`src/rtl/message_scroller_pkg.sv`:
```
// Shared definitions for the message scroller: FSM encoding and buffer depth.
package message_scroller_pkg;

  localparam int MSG_LEN = 16;

  typedef enum logic {
    ST_PAUSE = 1'b0,
    ST_RUN   = 1'b1
  } state_e;

endpackage

```
`src/rtl/message_scroller_edge_detect.sv`:
```
// Rising-edge detector: registers the input once and flags 0->1 transitions.
module edge_detect (
  input  logic clk,
  input  logic reset,
  input  logic sig_i,
  output logic rise_o
);

  logic sig_q;

  always_ff @(posedge clk) begin
    if (reset) begin
      sig_q <= 1'b0;
    end else begin
      sig_q <= sig_i;
    end
  end

  assign rise_o = sig_i & ~sig_q;

endmodule

```
`src/rtl/message_scroller.sv`:
```
// Scrolls a 16-character hex message across a four-digit LED display,
// either automatically every SCROLL_DIV clocks or one step at a time.
module message_scroller #(
  parameter int SCROLL_DIV = 25000000,
  parameter int MSG_LEN    = message_scroller_pkg::MSG_LEN
) (
  input  logic                         clk,
  input  logic                         reset,
  input  logic                         run,
  input  logic                         step,
  input  logic                         load_en,
  input  logic [3:0]                   load_addr,
  input  logic [3:0]                   load_data,
  output logic [3:0]                   digit3,
  output logic [3:0]                   digit2,
  output logic [3:0]                   digit1,
  output logic [3:0]                   digit0,
  output logic [3:0]                   window_ptr,
  output logic                         wrap,
  output message_scroller_pkg::state_e fsm_state
);
  import message_scroller_pkg::*;

  localparam int CW = $clog2(SCROLL_DIV);
  localparam logic [CW-1:0] CNT_TERM = CW'(SCROLL_DIV - 1);

  state_e        state_q, state_d;
  logic [CW-1:0] cnt_q, cnt_d;
  logic [3:0]    ptr_q, ptr_d;
  logic          wrap_q, wrap_d;
  logic [3:0]    mem_q [MSG_LEN];
  logic [3:0]    digit3_q, digit2_q, digit1_q, digit0_q;
  logic          step_rise;
  logic          terminal;
  logic          advance;

  edge_detect u_step_edge (
    .clk    (clk),
    .reset  (reset),
    .sig_i  (step),
    .rise_o (step_rise)
  );

  // Auto and stepped advances are merged so the pointer moves at most once per clock.
  always_comb begin
    state_d  = run ? ST_RUN : ST_PAUSE;
    terminal = (state_q == ST_RUN) && (cnt_q == CNT_TERM);
    advance  = terminal || ((state_q == ST_PAUSE) && step_rise);
    cnt_d    = '0;
    if ((state_q == ST_RUN) && run && !terminal) begin
      cnt_d = cnt_q + CW'(1);
    end
    ptr_d  = ptr_q + {3'b000, advance};
    wrap_d = advance && (ptr_q == 4'hF);
  end

  always_ff @(posedge clk) begin
    if (reset) begin
      state_q  <= ST_PAUSE;
      cnt_q    <= '0;
      ptr_q    <= 4'h0;
      wrap_q   <= 1'b0;
      for (int i = 0; i < MSG_LEN; i++) begin
        mem_q[i] <= 4'(i);
      end
      digit3_q <= 4'h0;
      digit2_q <= 4'h1;
      digit1_q <= 4'h2;
      digit0_q <= 4'h3;
    end else begin
      state_q <= state_d;
      cnt_q   <= cnt_d;
      ptr_q   <= ptr_d;
      wrap_q  <= wrap_d;
      if (load_en) begin
        mem_q[load_addr] <= load_data;
      end
      // Digits follow the current pointer, so they trail window_ptr by one clock.
      digit3_q <= mem_q[ptr_q];
      digit2_q <= mem_q[ptr_q + 4'd1];
      digit1_q <= mem_q[ptr_q + 4'd2];
      digit0_q <= mem_q[ptr_q + 4'd3];
    end
  end

  assign digit3     = digit3_q;
  assign digit2     = digit2_q;
  assign digit1     = digit1_q;
  assign digit0     = digit0_q;
  assign window_ptr = ptr_q;
  assign wrap       = wrap_q;
  assign fsm_state  = state_q;

endmodule

```
`config.mk`:
```
export PLATFORM = asap7
export DESIGN_NAME = message_scroller
export DESIGN_NICKNAME = d
export VERILOG_FILES = /design/src/rtl/message_scroller_pkg.sv /design/src/rtl/message_scroller_edge_detect.sv /design/src/rtl/message_scroller.sv
export SDC_FILE = /design/constraint.sdc
export NUM_CORES = 1
export LEC_CHECK = 0
export BUFFER_PORTS_ARGS = -buffer_cell BUFx2_ASAP7_75t_R
export CAP_MARGIN = 15
export CORE_MARGIN = 1
export CORE_UTILIZATION = 45
export CORNER = TC
export CTS_CLUSTER_SIZE = 8
export DETAILED_ROUTE_END_ITERATION = 12
export GPL_TIMING_DRIVEN = 0
export PLACE_DENSITY = 0.71
export SYNTH_ARGS = -nofsm -noshare
export SYNTH_HDL_FRONTEND = slang
export SYNTH_HIERARCHICAL = 1
export SYNTH_MINIMUM_KEEP_SIZE = 0
export SYNTH_SLANG_ARGS = --single-unit
```
`constraint.sdc`:
```
# times in ps, capacitances in fF
create_clock -name clk -period 405 [get_ports clk]
set_input_delay 101.25 -clock clk [delete_from_list [all_inputs] [get_ports clk]]
set_output_delay 101.25 -clock clk [all_outputs]
set_load 10 [all_outputs]
```
==> results by group, run 1 <==
Worst setup path
  • WP data required: 304 ps
  • Crit path DAT: 291 ps
  • Kind of critical path: register to output pin
  • Worst setup SP type: register
  • Crit path max fanout: 10
  • Worst Setup End Kind: output pin

Drt
  • Drt initial violations: 261
  • Top sig layer: M7
  • Routed len/inst: roughly 2.6 µm
  • M3 WL post-DR: 1150 µm
  • M4 wire length: 386 µm
  • Drt first pass iters: 4
  • ANT nets after route: 0
  • Via count: around 8000
  • Post-DR vias/cell: 8.19
  • Final wirelength: about 2600 µm
  • Residual DRC: 0
  • M2 WL: 1020 µm

Clock tree
  • Clock latency on the worst-skew pair: 72 ps
  • Sink Count: 112
  • CTS tree: done
  • Hold buffers post-CTS: 0
  • Clock Path Buffers: 2
  • TritonCTS Buffers: 9
  • Reg clk slew, reported paths: 36 ps
  • Root buffer cell: BUFx4
  • H-tree levels: 3

Place
  • Pre-CTS WS: approximately 70 ps
  • Post-DP Area: 106 µm²
  • Number of I/O port buffers: 34
  • Post-DP HPWL: 2010 µm
  • Gpl congestion: a little over 0.6

Cells and area
  • Finished Cell Area: 109 µm²
  • Total Nets Final: 900
  • Antenna Cells: 0
  • Fraction of layout cells with a size suffix above 1: 37.7%
  • Area Overhead vs Synth: 8.22%

Status
  • Outcome: complete, no violations

Timing
  • Worst rel slew slack: about three quarters
  • Slew @ Worst Pin: just under 80 ps
  • Tmin final: 393 ps
  • # setup viols final: 0
  • Period utilisation layout: 96.9%
  • Setup tns final: 0 ps
  • Max-slew violations: 0
  • Max frequency: 2550 MHz
  • Hold Violations, Final: 0
  • Setup ws final: 12.4 ps
  • Final Skew: 7.26 ps
  • RSZ-0062 raised after global routing: no

Synthesis
  • Post-Synthesis Cell Area: ~100 µm²
  • Ys Warns: 33
  • Syn_area_per_cell: 0.120 µm²
  • Synth unique cells: 35
  • Synth Instances: 842
  • Post-synthesis sequential area ratio: about a third
  • Syn_nets: between 800 and 900
  • Seq cells post-synth: 112

Die
  • Number of top-level pins: 35
  • Row cnt: 55
  • Core Area: 221 µm²
  • Initial Utilization: roughly 46%
  • Die height: 17.0 µm
  • Die ar.: 288 µm²
  • Die Width: 17.0 µm

GRT
  • Vias in the first global route: a little under 7000
  • Maximum number of pins on one net before global-route repair: 20
  • Grt total ovfl: 0
  • First-pass GRT wire length: 3870 µm
  • Gr usage total: between 10 and 15%

Pwr
  • Max VDD drop: 2.51 mV
  • Lkg Pwr: around 110 nW
  • Power Dens Cells: 6410 nW/µm²

Run
  • Max-Cap Viols: 0

Min path
  • Worst min path class: input pin to register
-- area by class of cell --
class	instances	area [µm²]
flip-flops and latches	112	32.7
clock inverters	4	0.889
inverters	90	3.98
clock buffers	12	1.68
well taps	110	3.21
multi-input cells	587	60.0
repair buffers	34	2.49
plain buffers	53	4.14
fillers	1137	112
-- worst paths after layout --
kind	start	end	slack, ps	cells past startpoint
setup reg to reg	cnt_q[1]	cnt_q[20]	86	6
setup / recovery	window_ptr[0]	window_ptr[0]	12	4
hold reg to reg	cnt_q[4]	cnt_q[4]	66	2
hold / removal	run	fsm_state	46	2
-- critical path: stages, from the launching register on --
cell,delay [ps]
DFFHQNx1,69
BUFx3,39
INVx3,28
BUFx2,41
BUFx3,39
-- power breakdown --
part / switching (mW) / internal (mW) / leakage, nW
Combinational: 0.0886 / 0.0601 / 82.8
Clock: 0.120 / 0.0873 / 2.83
Sequential: 0.00616 / 0.337 / 24.4
-- kinds of logic after synthesis --
| family | count (synthesis) | share of synthesized area, % |
|---|---|---|
| DFF | 112 | 32.4 |
| and+or+nand+nor | 295 | 27.2 |
| buffers and inverters | 143 | 8.04 |
| AOI/OAI and AO/OA | 279 | 30.3 |
| xor gates and xnor gates | 13 | 2.08 |
-- routing by layer --
metal  track usage (%)  vias to the layer above
M7               0.200                        -
M6              0.0220                        2
M5                2.95                        3
M4                3.19                       71
M3                19.7                      728
M2                28.1                     4364
M1                   -                     3040
-- registers in the layout (all words and copies together) (netlist names) --
signal             flops
mem_q                 64
u_step_edge/sig_q      1
digit0                 4
digit1                 4
cnt_q                 25
wrap                   1
window_ptr             4
digit2                 4
fsm_state              1
digit3                 4
-- timing repair --
| action | in CTS | in global routing |
|---|---|---|
| resized for setup | 1 | 1 |
| setup buffers | 0 | 0 |
| endpoints found under the hold margin | 0 | 0 |
| endpoints found under the setup margin | 1 | 1 |
-- layout by cell type (no fill, tap or decap), drive strengths merged, types with 6 or more instances in the layout --
cell type / Yosys / final
AND3: 27 / 27
OR2: 10 / 10
OR4: 10 / 10
OR3: 64 / 64
AND2: 43 / 43
INV: 90 / 92
BUF: 53 / 99
AO21: 62 / 62
AO221: 21 / 21
NOR2: 27 / 27
XNOR2: 8 / 8
DFFHQN: 112 / 112
AND4: 8 / 8
OAI21: 21 / 21
NAND2: 95 / 95
AO22: 10 / 10
OA211: 62 / 62
OA21: 86 / 86
OR5: 6 / 6
AO32: 6 / 6
-- Yosys cell counts (all sizes together) --
cell / instances / area share [%]
OAI21: 21 / 2.4
NOR2: 27 / 2.4
AOI211: 1 / 0.17
AO211: 1 / 0.23
OR2: 10 / 0.87
AND4: 8 / 0.81
AOI22: 2 / 0.29
AO221: 21 / 3.0
AO22: 10 / 1.3
AO33: 2 / 0.29
OA21: 86 / 8.7
XNOR2: 8 / 1.3
AND3: 27 / 2.5
XOR2: 5 / 0.80
NAND2: 95 / 8.2
OA211: 62 / 7.2
OR4: 10 / 1.0
INV: 90 / 3.9
OR3: 64 / 5.6
AO32: 6 / 0.69
AOI21: 5 / 0.58
AO21: 62 / 5.4
DFFHQN: 112 / 32
NAND3: 5 / 0.80
OR5: 6 / 0.69
BUF: 53 / 4.1
AND2: 43 / 4.3
-- stage by stage --
step / power (mW) / utilization, % / hold WS (ps) / cells
6_report: 0.699 / 49.3 / 46.3 / 1002
5_1_grt: 0.715 / 49.3 / 41.0 / 1002
4_1_cts: 0.698 / 49.3 / 44.1 / 1002
3_5_place_dp: 0.504 / 48.1 / 65.4 / 986
3_3_place_gp: 0.504 / 48.1 / 65.3 / 986
2_1_floorplan: 0.475 / - / 63.5 / 842
Note: power is estimated with default switching activity, not from simulation.
==> run 2: changes to the inputs <==
Settings changed: REMOVE_ABC_BUFFERS set to 1.
==> run 2 against run 1 <==
Setup slack better by 0.067 ps. Via count is 5.6% lower. Design area down 0.76%. Clock skew rose by 0.53 ps. Critical path type unchanged. Largest power group unchanged.
==> results by group, run 2 (synthesis results as in run 1) <==
Status
  • Outcome: complete, no violations

Timing
  • Worst hold margin: 42.1 ps (-4.26 ps)
  • Period utilisation layout: 96.9% (about the same)
  • RSZ-0062 raised after global routing: no
  • Worst rel slew slack: 48.8% (-27 points)
  • Max frequency: 2550 MHz (about the same)
  • Slew @ Worst Pin: 164 ps (+86.7 ps)
  • Setup tns final: 0 ps (unchanged)
  • Max-slew violations: 0 (unchanged)
  • Final Skew: 7.79 ps (+0.533 ps)
  • Hold Violations, Final: 0 (unchanged)
  • Setup ws final: 12.5 ps (+0.0667 ps)
  • Tmin final: 393 ps (-0.0667 ps)
  • # setup viols final: 0 (unchanged)

Drt
  • M4 wire length: 302 µm (-22%)
  • Drt first pass iters: 5 (+1)
  • Routed len/inst: 2.42 µm (-7.9%)
  • M3 WL post-DR: 1050 µm (-8.8%)
  • Post-DR vias/cell: 8.05 (-1.7%)
  • ANT nets after route: 0 (unchanged)
  • Residual DRC: 0 (unchanged)
  • Final wirelength: 2330 µm (-12%)
  • M2 WL: 940 µm (-7.9%)
  • Via count: 7747 (-5.6%)
  • Drt initial violations: 249 (-4.6%)

Pwr
  • Lkg Pwr: 111 nW (+0.90%)
  • Max VDD drop: 2.06 mV (-18%)
  • Power Dens Cells: 6350 nW/µm² (-0.94%)
  • Power, Total: 687 µW (-1.7%)

Run
  • Max-Cap Viols: 0 (unchanged)

Clock tree
  • Sink Count: 112 (unchanged)
  • H-tree levels: 3 (unchanged)
  • TritonCTS Buffers: 9 (unchanged)
  • Root buffer cell: BUFx4
  • Clock latency on the worst-skew pair: 74 ps (+2 ps)
  • CTS tree: done
  • Reg clk slew, reported paths: 41 ps (+5 ps)
  • Hold buffers post-CTS: 0 (unchanged)
  • Clock Path Buffers: 2 (unchanged)

Cells and area
  • Area Overhead vs Synth: 7.39%
  • Max reg flops: 64 (unchanged)
  • Core Util, Final: 48.9% (-0.38 points)
  • Most flop-heavy register: mem_q
  • Largest regs: mem_q (64), cnt_q (25)
  • Most common cell after layout, fill and taps aside: DFFHQNx1
  • Antenna Cells: 0 (unchanged)
  • Fill count: 1095 (-3.7%)
  • Finished Cell Area: 108 µm² (-0.76%)
  • Total Nets Final: 860 (-4.4%)
  • Layout Cells excl Fill: 962 (-4.0%)
  • Fraction of layout cells with a size suffix above 1: 35.3% (-2.3 points)
  • Commonest non-fill, non-tap cells in the layout: DFFHQNx1 (109), NAND2x1 (95), INVx1 (86), OA21x2 (86), OR3x1 (64)

Die
  • Die Width: 17.0 µm (unchanged)
  • Core Area: 221 µm² (unchanged)
  • Row cnt: 55 (unchanged)
  • Number of top-level pins: 35 (unchanged)
  • Die height: 17.0 µm (unchanged)
  • Initial Utilization: 45.5% (unchanged)
  • Die ar.: 288 µm² (unchanged)

Worst setup path
  • Crit path to: window_ptr[0]
  • Kind of critical path: register to output pin
  • CP Cell Sequence: BUFx16f, INVx2, BUFx2
  • CP startpoint: window_ptr[0]
  • Worst Setup End Kind: output pin
  • Crit path DAT: 291 ps (about the same)
  • WP data required: 304 ps (about the same)
  • Worst setup SP type: register
  • Reg2Reg Capture Point: digit0[2]
  • Crit path largest cell delay: 83 ps (+14 ps)
  • Crit path max fanout: 24 (+14)
  • Register-to-Register Path Depth: 6 (unchanged)
  • Flop2flop setup slack: 61 ps (-25 ps)
  • Critical R2R Launch: window_ptr[0]
  • CP max stage cell: DFFHQNx3

GRT
  • Maximum number of pins on one net before global-route repair: 51 (+160%)
  • First-pass GRT wire length: 3540 µm (-8.5%)
  • Grt total ovfl: 0 (unchanged)
  • Vias in the first global route: 6480 (-5.1%)
  • Gr usage total: 9.83% (-1.2 points)

Place
  • Gpl congestion: 0.606 (about the same)
  • Post-DP HPWL: 1640 µm (-18%)
  • Placed cell count: 941 (-4.6%)
  • Post-DP Area: 105 µm² (-1.5%)
  • Number of I/O port buffers: 34 (unchanged)
  • Pre-CTS WS: -105 ps (-176 ps)

Min path
  • Worst min path class: input pin to register
[run 2: changes by cell type in the layout (fill, tap and decap cells not counted), sizes merged]
cell / previous run / this run
INV: 92 / 93
CKINVDC: 2 / 4
BUF: 99 / 56
[run 2: worst min-delay path by stage]
stage | start | endpoint | slack [ps] | cells past startpoint
2_1_floorplan | cnt_q[4] | cnt_q[4] | 63 | 2
3_3_place_gp | mem_q[4][2] | mem_q[4][2] | 65 | 2
3_5_place_dp | cnt_q[4] | cnt_q[4] | 66 | 2
4_1_cts | run | fsm_state | 40 | 2
5_1_grt | run | fsm_state | 37 | 2
6_report | run | fsm_state | 42 | 2
[run 2: what timing repair did]
action | CTS | global route
resized for setup | 4 | 1
setup endpoints to repair | 44 | 1
setup buffers | 4 | 1
pin swaps | 0 | 0
[run 2: worst max-delay path: cells and delay by family (launching register included)]
| kind | cells | cell delay, ps |
|---|---|---|
| buffers and inverters | 3 | 127 |
| DFF | 1 | 83 |
[run 2: power breakdown]
| group | internal, mW | switching (mW) | total [mW] | leakage, nW |
|---|---|---|---|---|
| sequential | 0.337 | 0.00591 | 0.343 | 24.6 |
| clock | 0.0584 | 0.138 | 0.197 | 2.53 |
| combinational | 0.0621 | 0.0855 | 0.148 | 83.9 |
[run 2: area by class of cell]
| type | instances | area, µm² | share of cell area (%) |
|---|---|---|---|
| clock inverter | 7 | 1.84 | 1.70 |
| multi-input combinational | 587 | 60.0 | 55.5 |
| timing repair buffer | 47 | 5.51 | 5.09 |
| clock buffer | 9 | 0.919 | 0.849 |
| tap | 110 | 3.21 | 2.96 |
| inverter | 90 | 4.02 | 3.72 |
| sequential | 112 | 32.7 | 30.2 |
[run 2: routing by layer]
layer,GRT usage (%),vias up,share of wire [%]
M1,-,2960,-
M5,1.87,0,1.6
M7,0,-,0
M4,2.80,33,13
M3,18.0,528,45
M2,25.5,4226,40
M6,0,0,0
